File: src/rtl/debug_dump_sequencer_if.sv
// Handshake bundle between the dump sequencer, the pipeline database and the UART.
// slave = sequencer side, master = environment (database + UART) side.
interface debug_dump_sequencer_if #(
  parameter int CANT_BITS_CONTROL    = 4,
  parameter int LONGITUD_INSTRUCCION = 32,
  parameter int CANT_BITS_UART       = 8
);
  logic                            i_start;
  logic [LONGITUD_INSTRUCCION-1:0] i_dato;
  logic [CANT_BITS_CONTROL-1:0]    o_control;
  logic [CANT_BITS_UART-1:0]       o_tx_data;
  logic                            o_tx_start;
  logic                            i_tx_done;
  logic                            o_busy;
  logic                            o_done;

  modport slave (
    input  i_start, i_dato, i_tx_done,
    output o_control, o_tx_data, o_tx_start, o_busy, o_done
  );

  modport master (
    output i_start, i_dato, i_tx_done,
    input  o_control, o_tx_data, o_tx_start, o_busy, o_done
  );
endinterface

File: src/rtl/debug_dump_sequencer.sv
// Walks every database word, streaming each one MSB byte first to the UART.
// All outputs come straight from registers, so no input reaches an output combinationally.
module debug_dump_sequencer #(
  parameter int CANT_BITS_CONTROL    = 4,
  parameter int LONGITUD_INSTRUCCION = 32,
  parameter int CANT_PALABRAS        = 12,
  parameter int CANT_BITS_UART       = 8
) (
  input  logic                   i_clock,
  input  logic                   i_soft_reset,
  debug_dump_sequencer_if.slave  bus
);

  localparam int IDX_W  = (CANT_PALABRAS > 1) ? $clog2(CANT_PALABRAS) : 1;
  localparam int BYTES  = LONGITUD_INSTRUCCION / CANT_BITS_UART;
  localparam int BCNT_W = (BYTES > 1) ? $clog2(BYTES) : 1;
  localparam logic [IDX_W-1:0]  LAST_IDX  = IDX_W'(CANT_PALABRAS - 1);
  localparam logic [BCNT_W-1:0] LAST_BYTE = BCNT_W'(BYTES - 1);

  typedef enum logic [2:0] {
    IDLE, SETTLE, LATCH, SEND, WAIT_TX, NEXT, DONE
  } state_t;

  state_t                          state_q, state_d;
  logic [IDX_W-1:0]                idx_q, idx_d;
  logic [BCNT_W-1:0]               bcnt_q, bcnt_d;
  logic [LONGITUD_INSTRUCCION-1:0] shift_q, shift_d;
  logic [CANT_BITS_CONTROL-1:0]    ctrl_q, ctrl_d;

  always_ff @(posedge i_clock) begin
    if (i_soft_reset) begin
      state_q <= IDLE;
      idx_q   <= '0;
      bcnt_q  <= '0;
      shift_q <= '0;
      ctrl_q  <= '0;
    end else begin
      state_q <= state_d;
      idx_q   <= idx_d;
      bcnt_q  <= bcnt_d;
      shift_q <= shift_d;
      ctrl_q  <= ctrl_d;
    end
  end

  always_comb begin
    state_d = state_q;
    idx_d   = idx_q;
    bcnt_d  = bcnt_q;
    shift_d = shift_q;
    ctrl_d  = ctrl_q;
    unique case (state_q)
      IDLE: begin
        if (bus.i_start) begin
          idx_d   = '0;
          ctrl_d  = '0;
          state_d = SETTLE;
        end
      end
      // one spare cycle so the database output tracks the new select
      SETTLE: state_d = LATCH;
      LATCH: begin
        shift_d = bus.i_dato;
        bcnt_d  = '0;
        state_d = SEND;
      end
      SEND: state_d = WAIT_TX;
      WAIT_TX: begin
        // tx_done only matters here; a pulse during SEND is deliberately dropped
        if (bus.i_tx_done) begin
          if (bcnt_q != LAST_BYTE) begin
            shift_d = shift_q << CANT_BITS_UART;
            bcnt_d  = bcnt_q + BCNT_W'(1);
            state_d = SEND;
          end else begin
            state_d = NEXT;
          end
        end
      end
      NEXT: begin
        if (idx_q == LAST_IDX) begin
          ctrl_d  = '0;
          state_d = DONE;
        end else begin
          idx_d   = idx_q + IDX_W'(1);
          ctrl_d  = CANT_BITS_CONTROL'(idx_q + IDX_W'(1));
          state_d = SETTLE;
        end
      end
      DONE: begin
        ctrl_d  = '0;
        idx_d   = '0;
        state_d = IDLE;
      end
      default: state_d = IDLE;
    endcase
  end

  assign bus.o_control  = ctrl_q;
  assign bus.o_tx_data  = shift_q[LONGITUD_INSTRUCCION-1 -: CANT_BITS_UART];
  assign bus.o_tx_start = (state_q == SEND);
  assign bus.o_busy     = (state_q != IDLE);
  assign bus.o_done     = (state_q == DONE);

endmodule

File: src/flat_wrapper.sv
// flat-port wrapper written by rule: the top's interface ports become plain ports
module debug_dump_sequencer_flat 
#(
  parameter int CANT_BITS_CONTROL    = 4,
  parameter int LONGITUD_INSTRUCCION = 32,
  parameter int CANT_PALABRAS        = 12,
  parameter int CANT_BITS_UART       = 8
)
  (i_clock, i_soft_reset, bus_i_start, bus_i_dato, bus_i_tx_done, bus_o_control, bus_o_tx_data, bus_o_tx_start, bus_o_busy, bus_o_done);
  debug_dump_sequencer_if #(.CANT_BITS_CONTROL(CANT_BITS_CONTROL), .LONGITUD_INSTRUCCION(LONGITUD_INSTRUCCION), .CANT_BITS_UART(CANT_BITS_UART)) bus_i ();
  input  logic i_clock;
  input  logic i_soft_reset;
  input wire logic [$bits(bus_i.i_start)-1:0] bus_i_start;
  input wire logic [$bits(bus_i.i_dato)-1:0] bus_i_dato;
  input wire logic [$bits(bus_i.i_tx_done)-1:0] bus_i_tx_done;
  output wire logic [$bits(bus_i.o_control)-1:0] bus_o_control;
  output wire logic [$bits(bus_i.o_tx_data)-1:0] bus_o_tx_data;
  output wire logic [$bits(bus_i.o_tx_start)-1:0] bus_o_tx_start;
  output wire logic [$bits(bus_i.o_busy)-1:0] bus_o_busy;
  output wire logic [$bits(bus_i.o_done)-1:0] bus_o_done;
  assign bus_i.i_start = bus_i_start;
  assign bus_i.i_dato = bus_i_dato;
  assign bus_i.i_tx_done = bus_i_tx_done;
  assign bus_o_control = bus_i.o_control;
  assign bus_o_tx_data = bus_i.o_tx_data;
  assign bus_o_tx_start = bus_i.o_tx_start;
  assign bus_o_busy = bus_i.o_busy;
  assign bus_o_done = bus_i.o_done;
  debug_dump_sequencer #(.CANT_BITS_CONTROL(CANT_BITS_CONTROL), .LONGITUD_INSTRUCCION(LONGITUD_INSTRUCCION), .CANT_PALABRAS(CANT_PALABRAS), .CANT_BITS_UART(CANT_BITS_UART)) u_core (.i_clock(i_clock), .i_soft_reset(i_soft_reset), .bus(bus_i));
endmodule
File: config.mk
export PLATFORM = ihp-sg13g2
export DESIGN_NAME = debug_dump_sequencer_flat
export DESIGN_NICKNAME = d
export VERILOG_FILES = /design/src/rtl/debug_dump_sequencer_if.sv /design/src/rtl/debug_dump_sequencer.sv /design/src/flat_wrapper.sv
export SDC_FILE = /design/constraint.sdc
export NUM_CORES = 1
export LEC_CHECK = 0
export BUFFER_PORTS_ARGS = -buffer_cell sg13g2_buf_4
export CAP_MARGIN = 10
export CORE_UTILIZATION = 45
export CTS_BUF_LIST = sg13g2_buf_4 sg13g2_buf_8
export DETAILED_ROUTE_END_ITERATION = 8
export HOLD_SLACK_MARGIN = 0.03
export PLACE_DENSITY = 0.68
export SLEW_MARGIN = 25
export SYNTH_ARGS = -nofsm -noshare
export SYNTH_HDL_FRONTEND = slang
export SYNTH_SLANG_ARGS = --single-unit
export TNS_END_PERCENT = 50
File: constraint.sdc
create_clock -name i_clock -period 1 [get_ports i_clock]
set_input_delay 0.05 -clock i_clock [delete_from_list [all_inputs] [get_ports i_clock]]
set_output_delay 0.05 -clock i_clock [all_outputs]
set_load 0.01 [all_outputs]
=== Word level (Yosys, flattened, before mapping) ===
Cells that the tools add are included.

* Output and inout bits: 15
* Flip-flop bits (word level): 45
* Input port bits: 36

* Add/sub/neg operators: 2
* Muxes and demuxes: 16
* Eq/ne operators: 12
* Reduce and logical (&&, ||, !) cells: 8

{| class="wikitable"
|+ Operators with widths
! operator !! number
|-
| $mux 32 || 2
|-
| $pmux 32 s2 || 1
|-
| $pmux 4 s3 || 2
|-
| $pmux 3 s6 || 1
|-
| $mux 3 || 4
|-
| $mux 4 || 3
|-
| $eq 3x3->1 const B || 3
|-
| $ne 2x2->1 const B || 4
|-
| $eq 3x2->1 const B || 2
|-
| $reduce_and 3->1 || 2
|-
| $reduce_bool 3->1 || 2
|-
| $add 4x1->4 const B || 1
|-
| $eq 4x4->1 const B || 1
|-
| $mux 2 || 2
|-
| $pmux 2 s2 || 1
|-
| $reduce_and 2->1 || 2
|-
| $eq 3x1->1 const B || 1
|-
| $logic_not 3->1 || 1
|-
| $add 2x1->2 const B || 1
|-
| $ne 2x1->1 const B || 1
|-
| $reduce_bool 2->1 || 1
|}

=== Depth between registers and ports, before layout ===
Gate-level depths: netlist (run 1).

* Depth after elaboration: 4
* Mapped depth: 7

=== Worst setup path before layout (run 1) ===
Ideal clock, no wire load.

* Path type: reg2reg
* From: register u_core.state_q[1]
* To: register u_core.shift_q[15]
* Stages on the path, launching flop included: 8
* Buffers on the path: 3
* Setup slack: -13 ps
* Arrival: 881 ps
* Path through: dfrbpq_1 buf_8 nand2b_1 buf_4 buf_2 mux2_1 nor2_1 a221oi_1

* Word-level cells in the longest chain between the ends: 3
* Elaborated cells on any way between the ends: 7
* Classes of those cells: eq/ne: 4; mux: 1; reduce/logical: 2

{| class="wikitable"
|+ RTL lines
! what !! line !! source
|-
| from (decl) || debug_dump_sequencer.sv:24 || <nowiki>state_t state_q, state_d;</nowiki>
|-
| from (signal assigned) || debug_dump_sequencer.sv:38 || <nowiki>state_q <= state_d;</nowiki>
|-
| $eq 3x3->1 / $eq 3x2->1 (equally long branches) || debug_dump_sequencer.sv:52 || <nowiki>unique case (state_q)</nowiki>
|-
| $ne 2x1->1 (no source line) (tied with other cells) || -- ||
|-
| $reduce_and 3->1 (no source line) || -- ||
|-
| to (signal assigned) || debug_dump_sequencer.sv:41 || <nowiki>shift_q <= shift_d;</nowiki>
|-
| to (decl) || debug_dump_sequencer.sv:27 || <nowiki>logic [LONGITUD_INSTRUCCION-1:0] shift_q, shift_d;</nowiki>
|}

Parallel ways exist; a longest one is shown, timed or not.
A chain may end at the register's enable or synchronous reset.

=== Worst setup path in the final report (run 1) ===
* From: register u_core.state_q[1]
* To: register u_core.shift_q[25]

Same word-level chain as after synthesis.

==> summary.md, run 1 <==
| Metric | Value |
|---|---|
| Outcome | `finished, violations left` |
| Failing checks | `negative setup slack` |
| Htree depth | `3` |
| Pwr Total | `3980 uW` |
| Max-fanout violation count | `0` |
| Worst path bufs/invs | `1` |
| Final Hold Fails | `0` |
| Total iterations of the first detailed-routing run | `4` |
| Initial DRC Count | `106` |
| Worst Path Arrival | `1090 ps` |
| DIE WIDTH | `135 um` |
| Largest net degree at the start of global routing | `9` |
| Final Critical Period | `1020 ps` |
| Fill count | `486` |
| Crit-path max FO | `8` |
| Final Cycle Share | `1.02` |
| Kind of start point of the critical path | `flop` |
| Cells after Synth | `277` |
| Crit path capture type | `flop` |
| RSZ-0062 raised after global routing | `true` |
| Final ANT Viol Nets | `0` |
| Gr ovfl total | `0` |
| Area share of the largest cell type after synthesis | `0.493` |
| Core box area | `9390 sq um` |
| Clock latency on the worst-skew pair | `220 ps` |
| Worst path top cell family by delay | `compound AO/OA/AOI/OAI gates` |
| Number of global-route vias before repair | `2,233` |
| Type of the worst setup path | `flop to flop` |
| Initial core utilization | `0.476` |
| Flops & latches, synth | `45` |
| Clock root buffer | `buf_4` |
| Setup-failing EPs final | `6` |
| Synth area leader | `dfrbpq_1` |
| Netlist area before placement | `4470 sq um` |
| Die height | `135 um` |
| Vias per inst | `5.18` |
| Max-Cap Viols | `0` |
| Final WS setup | `-18.0 ps` |
| Most frequent cell after synthesis | `dfrbpq_1` |
| Via count | `2,102` |
| CTS tree | `done` |
| Gr usage total | `0.0643` |
| Avg Cell Area, Syn | `16.1 sq um` |
| Top Ports | `51` |
| Clk_skew | `4.67 ps` |
| CTS sink count | `45` |
| Area grow syn2layout | `35.7%` |
| Clock buffer depth | `2` |
| Min-delay worst type | `primary input to flop` |
| Top cells by count, synth | `45 x dfrbpq_1, 38 x inv_1, 37 x nor2_1` |
| Critical path cell sequence | `nand3b_1 > o21ai_1 > nand2_2 > buf_4 > a221oi_1` |
| Peak Freq | `0.982 GHz` |
| Slew @ Worst Pin | `222 ps` |
| Nets | `441` |
| Clk slew on worst S/H paths | `50 ps` |
| Synth warn | `1` |
| Share of post-route cells with drive strength above 1 | `0.234` |
| First-pass GRT wire length | `13.1 mm` |
| Leak Pwr | `0.244 uW` |
| WP data required | `1080 ps` |
| Residual DRC | `0` |
| Synth cell types | `27` |
| Post-synthesis sequential area ratio | `0.493` |
| Drt wl/cell | `20.3 um` |
| Utilization after layout | `0.646` |
| Critical path's largest stage delay | `200 ps` |
| Hold WS | `70.7 ps` |
| Metal4 GRT Util | `0` |
| Metal3 usage | `0.109` |
| # diodes | `0` |
| Top_reg_cell synth | `dfrbpq_1` |
| Final Max Slew Viols | `0` |
| Std cell rows | `25` |
| Max_slew headroom | `0.911` |
| Initial antenna violation count | `0` |
| GP Congestion | `0.491` |
| VDD IR max | `6790 uV` |
| Dpl hpwl | `6.44 mm` |
| Finished Cell Area | `6060 sq um` |
| Top cells by area, synth | `dfrbpq_1 49%, mux2_1 9.7%, a221oi_1 8.1%` |
| PD cells | `656 nW/um^2` |
| Top Usage Layer GRT | `Metal2` |
| CTS Buf Count | `9` |
| Drt total wl | `8.25 mm` |
| Placed Area | `5640 sq um` |
| PortBufs | `50` |
| Tapcell count | `0` |
| Crit path max-delay cell type | `dfrbpq_2` |
| Metal2 Use GR | `0.153` |
| Full die area | `18,100 sq um` |
-- layout by cell type (no fill, tap or decap), drive strengths merged --
cell type    instances
tiehi               45
nand2b               4
xnor2                1
xor2                 1
a21o                 2
a22oi                3
o21ai               21
dfrbpq              45
a221oi              25
mux2                24
or2                  1
nand2               18
nor2                37
or3                  1
nor3                 8
inv                 41
buf                102
nand3                1
a21oi               10
and2                 3
dlygate4sd3          8
nand3b               3
nor2b                2
-- worst reg2reg max path, stage delays in order, from the launching register on --
cell	delay [ps]
dfrbpq_2	200
nand3b_1	100
o21ai_1	180
nand2_2	120
buf_4	110
a221oi_1	160
-- report_power, final --
group | internal, uW | switching (uW) | total [uW]
clock | 340 | 389 | 729
combinational | 325 | 277 | 603
sequential | 2600 | 44.3 | 2650
total | 3270 | 710 | 3980
-- sequential cells by signal, summed over array words and instances (netlist names) --
signal / cells
u_core.bcnt_q: 2
u_core.bus.o_control: 4
u_core.idx_q: 4
u_core.shift_q: 32
u_core.state_q: 3
-- path summary, 6_finish.rpt --
check | startpoint | end | slack [ps] | cells after the start
setup / recovery | u_core.state_q[1]$_SDFFE_PP0P_ | u_core.shift_q[25]$_SDFFE_PP0P_ | -20 | 5
hold / removal | i_soft_reset | u_core.state_q[0]$_SDFFE_PP0P_ | 70 | 4
setup reg to reg | u_core.state_q[1]$_SDFFE_PP0P_ | u_core.shift_q[25]$_SDFFE_PP0P_ | -20 | 5
hold reg to reg | u_core.bus.o_control[2]$_SDFFE_PP0P_ | u_core.bus.o_control[2]$_SDFFE_PP0P_ | 280 | 2
-- area by class of cell --
| cell class | instances | area [sq um] | area share |
|---|---|---|---|
| clock inverters | 3 | 16.3 | 0.00269 |
| tie cells | 45 | 327 | 0.0539 |
| repair buffers | 101 | 1340 | 0.221 |
| clock buffers | 9 | 131 | 0.0215 |
| flip-flops and latches | 45 | 2210 | 0.364 |
| inverters | 38 | 209 | 0.0344 |
| multi-input cells | 165 | 1830 | 0.303 |
-- cell families (layout without fill, tap and decap cells) --
group / after synthesis / count (layout) / synth area share
buffers and inverters: 66 / 151 / 0.102
AO/OA/AOI/OAI: 61 / 61 / 0.157
AND/OR/NAND/NOR: 78 / 78 / 0.142
XOR/XNOR: 2 / 2 / 0.00650
multiplexers: 24 / 24 / 0.0974
flip-flops: 45 / 45 / 0.493
other: 1 / 45 / 0.00162
-- routing by layer --
metal | vias to the layer above | wire length (um) | part of all wire
Metal5 | - | 0 | 0
Metal4 | 0 | 145 | 0.018
Metal3 | 27 | 3820 | 0.46
Metal2 | 898 | 4280 | 0.52
Metal1 | 1177 | - | -
-- timing repair --
action / in CTS / in global routing
gates resized for setup: 11 / 15
hold buffers: 8 / 0
cloned: 0 / 0
endpoints found under the setup margin: 38 / 42
pin swaps: 2 / 4
setup buffers: 1 / 2
hold endpoints to repair: 8 / 0
-- metrics by stage --
step	setup slack, ps	TNS, ps	instances
5_1_grt	-52.7	-971	406
2_1_floorplan	-9.98	-200	321
4_1_cts	-38.3	-336	405
3_3_place_gp	6.39	0	382
6_report	-18.0	-73.0	406
3_5_place_dp	-33.1	-405	384
Note: power is estimated with default switching activity, not from simulation.
==> inputs of run 2 (changes only) <==
--- a/config.mk
+++ b/config.mk
@@ -5,6 +5,7 @@
 export SDC_FILE = /design/constraint.sdc
 export NUM_CORES = 1
 export LEC_CHECK = 0
+export ABC_AREA = 1
 export BUFFER_PORTS_ARGS = -buffer_cell sg13g2_buf_4
 export CAP_MARGIN = 10
 export CORE_UTILIZATION = 45
@@ -12,7 +13,7 @@
 export DETAILED_ROUTE_END_ITERATION = 8
 export HOLD_SLACK_MARGIN = 0.03
 export PLACE_DENSITY = 0.68
-export SLEW_MARGIN = 25
+export SLEW_MARGIN = 15
 export SYNTH_ARGS = -nofsm -noshare
 export SYNTH_HDL_FRONTEND = slang
 export SYNTH_SLANG_ARGS = --single-unit
==> run 2 against run 1 <==
The run still ends with negative setup slack unresolved. Critical path depth grew 3. Register-to-register slack is essentially flat. Sequential power grew 2%. Design area grew 7.3%. Cell count grew 18%. Sequential share of layout area shrank 2.5 points. Worst setup slack gained 4.7 ps. Synthesized area grew 2.8%. Sequential cell count is the same. First-iteration DRC count shrank 25%. Die area grew 2.1%. Critical endpoint is now u_core.shift_q[17]$_SDFFE_PP0P_. Largest cell class unchanged. Largest power group unchanged.
==> summary.md, run 2 <==
| Metric | Value |
|---|---|
| CTS sink count | `45 (unchanged)` |
| Top cells by area, synth | `dfrbpq_1 48%, nand2_1 17%, a21oi_1 9.1% (was dfrbpq_1 49%, mux2_1 9.7%, a221oi_1 8.1%)` |
| Metal2 wire length | `4.90 mm (was 4.28 mm)` |
| GP Congestion | `0.486 (was 0.491)` |
| Full die area | `18,500 sq um (was 18,100 sq um)` |
| Clock buffer depth | `2 (unchanged)` |
| Residual DRC | `0 (unchanged)` |
| Kind of start point of the critical path | `flop (unchanged)` |
| Crit path capture type | `flop (unchanged)` |
| Worst Path Arrival | `1130 ps (was 1090 ps)` |
| Most flops, register | `u_core.shift_q (unchanged)` |
| CTS tree | `done (unchanged)` |
| Most frequent cell after synthesis | `nand2_1 (was dfrbpq_1)` |
| Top Ports | `51 (unchanged)` |
| Flops & latches, synth | `45 (unchanged)` |
| Gr ovfl total | `0 (unchanged)` |
| Synth warn | `1 (unchanged)` |
| Largest net degree at the start of global routing | `9 (unchanged)` |
| Vias per inst | `4.77 (was 5.18)` |
| # diodes | `0 (unchanged)` |
| Clock root buffer | `buf_4 (unchanged)` |
| Via count | `2,281 (was 2,102)` |
| First-pass GRT wire length | `13.6 mm (was 13.1 mm)` |
| Core box area | `9910 sq um (was 9390 sq um)` |
| Dpl hpwl | `6.57 mm (was 6.44 mm)` |
| Number of global-route vias before repair | `2,345 (was 2,233)` |
| Max FFs per register | `32 (unchanged)` |
| VDD IR max | `7160 uV (was 6790 uV)` |
| Synth area leader | `dfrbpq_1 (unchanged)` |
| Final WS setup | `-13.3 ps (was -18.0 ps)` |
| DIE WIDTH | `136 um (was 135 um)` |
| RSZ-0062 raised after global routing | `true (unchanged)` |
| Netlist area before placement | `4600 sq um (was 4470 sq um)` |
| Initial DRC Count | `79 (was 106)` |
| Std cell rows | `26 (was 25)` |
| Nets | `513 (was 441)` |
| Setup TNS | `-77.7 ps (was -73.0 ps)` |
| Cells after Synth | `341 (was 277)` |
| Area share of the largest cell type after synthesis | `0.480 (was 0.493)` |
| Min-delay worst type | `primary input to flop (unchanged)` |
| Reg2Reg Setup Slack | `-10 ps (was -20 ps)` |
| Crit-path max FO | `7 (was 8)` |
| Top cells by count, synth | `108 x nand2_1, 46 x a21oi_1, 45 x dfrbpq_1 (was 45 x dfrbpq_1, 38 x inv_1, 37 x nor2_1)` |
| Htree depth | `3 (unchanged)` |
| Drt total wl | `8.45 mm (was 8.25 mm)` |
| PD cells | `675 nW/um^2 (was 656 nW/um^2)` |
| Die height | `136 um (was 135 um)` |
| Type of the worst setup path | `flop to flop (unchanged)` |
| Drt wl/cell | `17.7 um (was 20.3 um)` |
| Hold WS | `81.4 ps (was 70.7 ps)` |
| Final Cycle Share | `1.01 (was 1.02)` |
| Total iterations of the first detailed-routing run | `4 (unchanged)` |
| Fill count | `536 (was 486)` |
| Initial antenna violation count | `0 (unchanged)` |
| Seq. cell area | `2210 sq um (unchanged)` |
| Most frequent cells in the layout | `66 x nand2_1, 65 x buf_4, 45 x tiehi (was 68 x buf_4, 45 x tiehi, 42 x dfrbpq_1)` |
| Max-Cap Viols | `0 (unchanged)` |
| Crit path max-delay cell type | `dfrbpq_2 (unchanged)` |
| Multi-input logic area | `2080 sq um (was 1830 sq um)` |
| Leak Pwr | `0.253 uW (was 0.244 uW)` |
| Setup-failing EPs final | `11 (was 6)` |
| Commonest non-fill, non-tap cell in the layout | `nand2_1 (was buf_4)` |
| Clk_skew | `2.11 ps (was 4.67 ps)` |
| Gr usage total | `0.0652 (was 0.0643)` |
| Final Max Slew Viols | `0 (unchanged)` |
| Share of post-route cells with drive strength above 1 | `0.297 (was 0.234)` |
| Initial core utilization | `0.464 (was 0.476)` |
| Tapcell count | `0 (unchanged)` |
| CTS Buf Count | `9 (unchanged)` |
| Top_reg_cell synth | `dfrbpq_1 (unchanged)` |
| Area grow syn2layout | `41.6% (was 35.7%)` |
| Avg Cell Area, Syn | `13.5 sq um (was 16.1 sq um)` |
| Max-fanout violation count | `0 (unchanged)` |
| Final ANT Viol Nets | `0 (unchanged)` |
| Critical path's largest stage delay | `200 ps (about the same)` |
| WL Metal3 | `3.41 mm (was 3.82 mm)` |
| Post-synthesis sequential area ratio | `0.480 (was 0.493)` |
| Pwr Total | `4390 uW (was 3980 uW)` |
| Clk slew on worst S/H paths | `40 ps (was 50 ps)` |
| WP data required | `1120 ps (was 1080 ps)` |
| PortBufs | `50 (unchanged)` |
| Crit. Startpoint | `u_core.state_q[1]$_SDFFE_PP0P_ (unchanged)` |
| Critical path cell sequence | `nor2_2 > nand2_2 > buf_4 > buf_4 > buf_2 > a21oi_2 > nand2_2 > nor2b_2 (was nand3b_1 > o21ai_1 > nand2_2 > buf_4 > a221oi_1)` |
| Reg2Reg Launch Point | `u_core.state_q[1]$_SDFFE_PP0P_ (unchanged)` |
| Slew @ Worst Pin | `250 ps (was 222 ps)` |
| Failing checks | `negative setup slack (unchanged)` |
| Peak Freq | `0.987 GHz (was 0.982 GHz)` |
| Clock latency on the worst-skew pair | `230 ps (was 220 ps)` |
| HP Start | `bus_i_start (was i_soft_reset)` |
| Final Hold Fails | `0 (unchanged)` |
| Synth cell types | `21 (was 27)` |
| Metal4 wire length | `140 um (was 145 um)` |
| Max_slew headroom | `0.900 (was 0.911)` |
| Outcome | `finished, violations left (unchanged)` |
| Final Critical Period | `1010 ps (was 1020 ps)` |
[run 2: changes by cell type in the layout (fill, tap and decap cells not counted), sizes merged, moves of 24 or more]
cell / previous run / this run
nand2: 18 / 109
a21oi: 10 / 46
nor2b: 2 / 35
a221oi: 25 / 0
mux2: 24 / 0
[run 2: logic make-up (layout without fill, tap and decap cells)]
logic type,after synthesis,count (layout),share of synthesized area
flops,45,45,0.480
buf+inv,62,155,0.107
simple gates,183,183,0.313
compound gates,50,50,0.0987
other cells,1,45,0.00158
[run 2: final timing paths]
kind | to | cells after the start
worst max-delay path | u_core.shift_q[17]$_SDFFE_PP0P_ | 8
worst min-delay path | u_core.state_q[0]$_SDFFE_PP0P_ | 3
worst max register to register | u_core.shift_q[17]$_SDFFE_PP0P_ | 8
worst min register to register | u_core.bcnt_q[1]$_SDFFE_PP0P_ | 2
[run 2: worst max-delay path: cells and delay by family, from the launching register on]
kind	cells	cell delay, ps
simple gates	4	310
compound gates	1	90
flops	1	200
buf+inv	3	290
[run 2: cell type report]
| type | count | share of cell area |
|---|---|---|
| Inverter | 37 | 0.0326 |
| Sequential cell | 45 | 0.340 |
| Clock inverter | 3 | 0.00251 |
| Clock buffer | 9 | 0.0201 |
| Tie cell | 45 | 0.0502 |
| Timing Repair Buffer | 106 | 0.236 |
| Multi-Input combinational cell | 233 | 0.319 |
[run 2: report_power, final]
group,switching (uW),total [uW],internal [uW]
registers,41.8,2710,2670
logic,444,954,510
clock network,390,730,340
total,876,4390,3520
[run 2: what timing repair did]
item                                    4_1_cts  5_1_grt
hold buffers                                  9        0
gates resized for setup                      32       39
hold endpoints to repair                     11        0
endpoints found under the setup margin       32       43
pin swaps                                     4        8
setup buffers                                 6        4
[run 2: through the flow]
step           std cells  area, sq um  utilization  setup WS, ps
2_1_floorplan        385         4920            -          22.9
4_1_cts              474         6320        0.638         -11.1
6_report             478         6510        0.657         -13.3
3_3_place_gp         447         5770        0.582          13.1
3_5_place_dp         447         5770        0.582         -46.0
5_1_grt              478         6510        0.657          -124
[run 2: per-layer routing]
metal,up-vias,share of wire,GRT usage
Metal1,1311,-,-
Metal4,0,0.017,0
Metal2,935,0.58,0.172
Metal5,-,0,0
Metal3,35,0.40,0.0973
==> inputs of run 3 (changes only) <==
--- a/config.mk
+++ b/config.mk
@@ -8,6 +8,7 @@
 export ABC_AREA = 1
 export BUFFER_PORTS_ARGS = -buffer_cell sg13g2_buf_4
 export CAP_MARGIN = 10
+export CORE_ASPECT_RATIO = 0.75
 export CORE_UTILIZATION = 45
 export CTS_BUF_LIST = sg13g2_buf_4 sg13g2_buf_8
 export DETAILED_ROUTE_END_ITERATION = 8
==> run 3 against run 2 <==
The flow still finishes with violations (negative setup slack). Utilization up 2.9 points. Count of clock-buffer cells in the layout unchanged. Register-to-register slack worse by 30 ps. Sequential power about the same. Combinational power down 2.8%. Die area up 0.40%. Global-route usage down 0.15 points. Via count up 0.96%. Sequential share of layout area down 0.60 points. Critical endpoint is now u_core.shift_q[12]$_SDFFE_PP0P_. Critical path depth up 1.
==> summary.md, run 3 (same netlist as run 2, synthesis figures left out) <==
| Metric | Value |
|---|---|
| Outcome | `finished, violations left (unchanged)` |
| Failing checks | `negative setup slack (unchanged)` |
| CP most frequent cell | `nand2_2` |
| Crit-path max FO | `8 (was 7)` |
| Largest net degree at the start of global routing | `9 (unchanged)` |
| Final ANT Viol Nets | `0 (unchanged)` |
| Max FFs per register | `32 (unchanged)` |
| Crit path capture type | `flop (unchanged)` |
| Clk slew on worst S/H paths | `50 ps (was 40 ps)` |
| Critical path's largest stage delay | `200 ps (about the same)` |
| Residual DRC | `0 (unchanged)` |
| Worst slack, placed | `-108 ps (was -46.0 ps)` |
| Utilization after layout | `0.686 (was 0.657)` |
| Clock buffer depth | `2 (unchanged)` |
| Peak Freq | `0.961 GHz (was 0.987 GHz)` |
| Initial DRC Count | `115 (was 79)` |
| Final Critical Period | `1040 ps (was 1010 ps)` |
| Crit path max-delay cell type | `dfrbpq_2 (unchanged)` |
| PortBufs | `50 (unchanged)` |
| Final Cycle Share | `1.04 (was 1.01)` |
| Htree depth | `3 (unchanged)` |
| Total iterations of the first detailed-routing run | `4 (unchanged)` |
| Final WS setup | `-40.4 ps (was -13.3 ps)` |
| Core box area | `9660 sq um (was 9910 sq um)` |
| Std cell rows | `22 (was 26)` |
| # diodes | `0 (unchanged)` |
| Worst Path Arrival | `1160 ps (was 1130 ps)` |
| Reg2Reg Setup Slack | `-40 ps (was -10 ps)` |
| CTS sink count | `45 (unchanged)` |
| DIE WIDTH | `152 um (was 136 um)` |
| Vias per inst | `4.83 (was 4.77)` |
| Final Max Slew Viols | `0 (unchanged)` |
| Leak Pwr | `0.240 uW (was 0.253 uW)` |
| PD cells | `661 nW/um^2 (was 675 nW/um^2)` |
| Kind of start point of the critical path | `flop (unchanged)` |
| Gr usage total | `0.0637 (was 0.0652)` |
| Share of post-route cells with drive strength above 1 | `0.312 (was 0.297)` |
| Clock root buffer | `buf_4 (unchanged)` |
| First-pass GRT wire length | `13.5 mm (was 13.6 mm)` |
| Most flops, register | `u_core.shift_q (unchanged)` |
| Gr ovfl total | `0 (unchanged)` |
| Clock latency on the worst-skew pair | `230 ps (about the same)` |
| CTS Buf Count | `9 (unchanged)` |
| Max-Cap Viols | `0 (unchanged)` |
| Slew @ Worst Pin | `186 ps (was 250 ps)` |
| Max_slew headroom | `0.926 (was 0.900)` |
| Critical path cell sequence | `nor2_2 > nand2_2 > nand2_2 > nand2_2 > nor2b_2 > buf_8 > buf_16 > nand2_1 > nor2b_2 (was nor2_2 > nand2_2 > buf_4 > buf_4 > buf_2 > a21oi_2 > nand2_2 > nor2b_2)` |
| Clk_skew | `3.43 ps (was 2.11 ps)` |
| Most frequent cells in the layout | `75 x nand2_1, 60 x buf_4, 45 x tiehi (was 66 x nand2_1, 65 x buf_4, 45 x tiehi)` |
| Initial antenna violation count | `0 (unchanged)` |
| Number of global-route vias before repair | `2,309 (was 2,345)` |
| Post-placement cell count | `444 (was 447)` |
| Drt wl/cell | `18.4 um (was 17.7 um)` |
| Tapcell count | `0 (unchanged)` |
| Fill count | `474 (was 536)` |
| Metal3 usage | `0.101 (was 0.0973)` |
| Area grow syn2layout | `44.1% (was 41.6%)` |
| RSZ-0062 raised after global routing | `true (unchanged)` |
| Setup-failing EPs final | `32 (was 11)` |
| Hold WS | `73.2 ps (was 81.4 ps)` |
| Top Usage Layer GRT | `Metal2 (unchanged)` |
| Nets | `512 (was 513)` |
| Metal2 Use GR | `0.158 (was 0.172)` |
| Drt total wl | `8.75 mm (was 8.45 mm)` |
| Full die area | `18,600 sq um (was 18,500 sq um)` |
| Top Ports | `51 (unchanged)` |
| Min-delay worst type | `primary input to flop (unchanged)` |
| Die height | `123 um (was 136 um)` |
| Metal4 GRT Util | `0.00244 (was 0)` |
| Via count | `2,303 (was 2,281)` |
| Final Hold Fails | `0 (unchanged)` |
| GP Congestion | `0.489 (was 0.486)` |
| Commonest non-fill, non-tap cell in the layout | `nand2_1 (unchanged)` |
| Type of the worst setup path | `flop to flop (unchanged)` |
| Dpl hpwl | `6.55 mm (was 6.57 mm)` |
| Max-fanout violation count | `0 (unchanged)` |
| VDD IR max | `17,000 uV (was 7160 uV)` |
| Finished Layout Cells | `477 (was 478)` |
| CTS tree | `done (unchanged)` |
| WP data required | `1120 ps (about the same)` |
| Initial core utilization | `0.476 (was 0.464)` |
## run 3: power by group
part / switching [uW] / internal, uW
combinational: 440 / 487
sequential: 42.7 / 2670
clock: 401 / 340
total: 883 / 3490
## run 3: area by class of cell
| cell class | instances | area, sq um | area share |
|---|---|---|---|
| Clock buffer | 9 | 131 | 0.0197 |
| Clock inverter | 3 | 16.3 | 0.00247 |
| Inverter | 37 | 214 | 0.0323 |
| Multi-Input combinational cell | 233 | 2120 | 0.320 |
| Sequential cell | 45 | 2210 | 0.334 |
| Tie cell | 45 | 327 | 0.0493 |
| Timing Repair Buffer | 105 | 1600 | 0.242 |
## run 3: what timing repair did
item / in CTS / in global routing
setup buffers: 10 / 3
resized for setup: 50 / 47
hold endpoints to repair: 11 / 0
hold buffers: 9 / 0
setup endpoints to repair: 32 / 45
pin swaps: 9 / 15
## run 3: metal layers
layer | vias to the layer above | routed length, um
Metal3 | 58 | 3720
Metal1 | 1305 | -
Metal2 | 940 | 4700
Metal5 | - | 0
Metal4 | 0 | 327
## run 3: through the flow
step           cell area, sq um  power [uW]  setup TNS (ps)
6_report                   6620        4380            -883
5_1_grt                    6620        4580           -2660
4_1_cts                    6360        4310           -9.33
3_5_place_dp               5670        3410           -2440
3_3_place_gp               5670        3390            -298
2_1_floorplan              4920        3210               0
## run 3: path summary, 6_finish.rpt
check,from,end,depth (start not counted)
hold reg to reg,u_core.shift_q[3]$_SDFFE_PP0P_,u_core.shift_q[3]$_SDFFE_PP0P_,2
setup reg to reg,u_core.state_q[0]$_SDFFE_PP0P_,u_core.shift_q[12]$_SDFFE_PP0P_,9
setup / recovery,u_core.state_q[0]$_SDFFE_PP0P_,u_core.shift_q[12]$_SDFFE_PP0P_,9
hold / removal,bus_i_dato[21],u_core.shift_q[21]$_SDFFE_PP0P_,4
## run 3: critical path: cells and delay by family (launching register included)
kind	cells	cell delay, ps
buf+inv	2	170
simple gates	7	560
flops	1	200
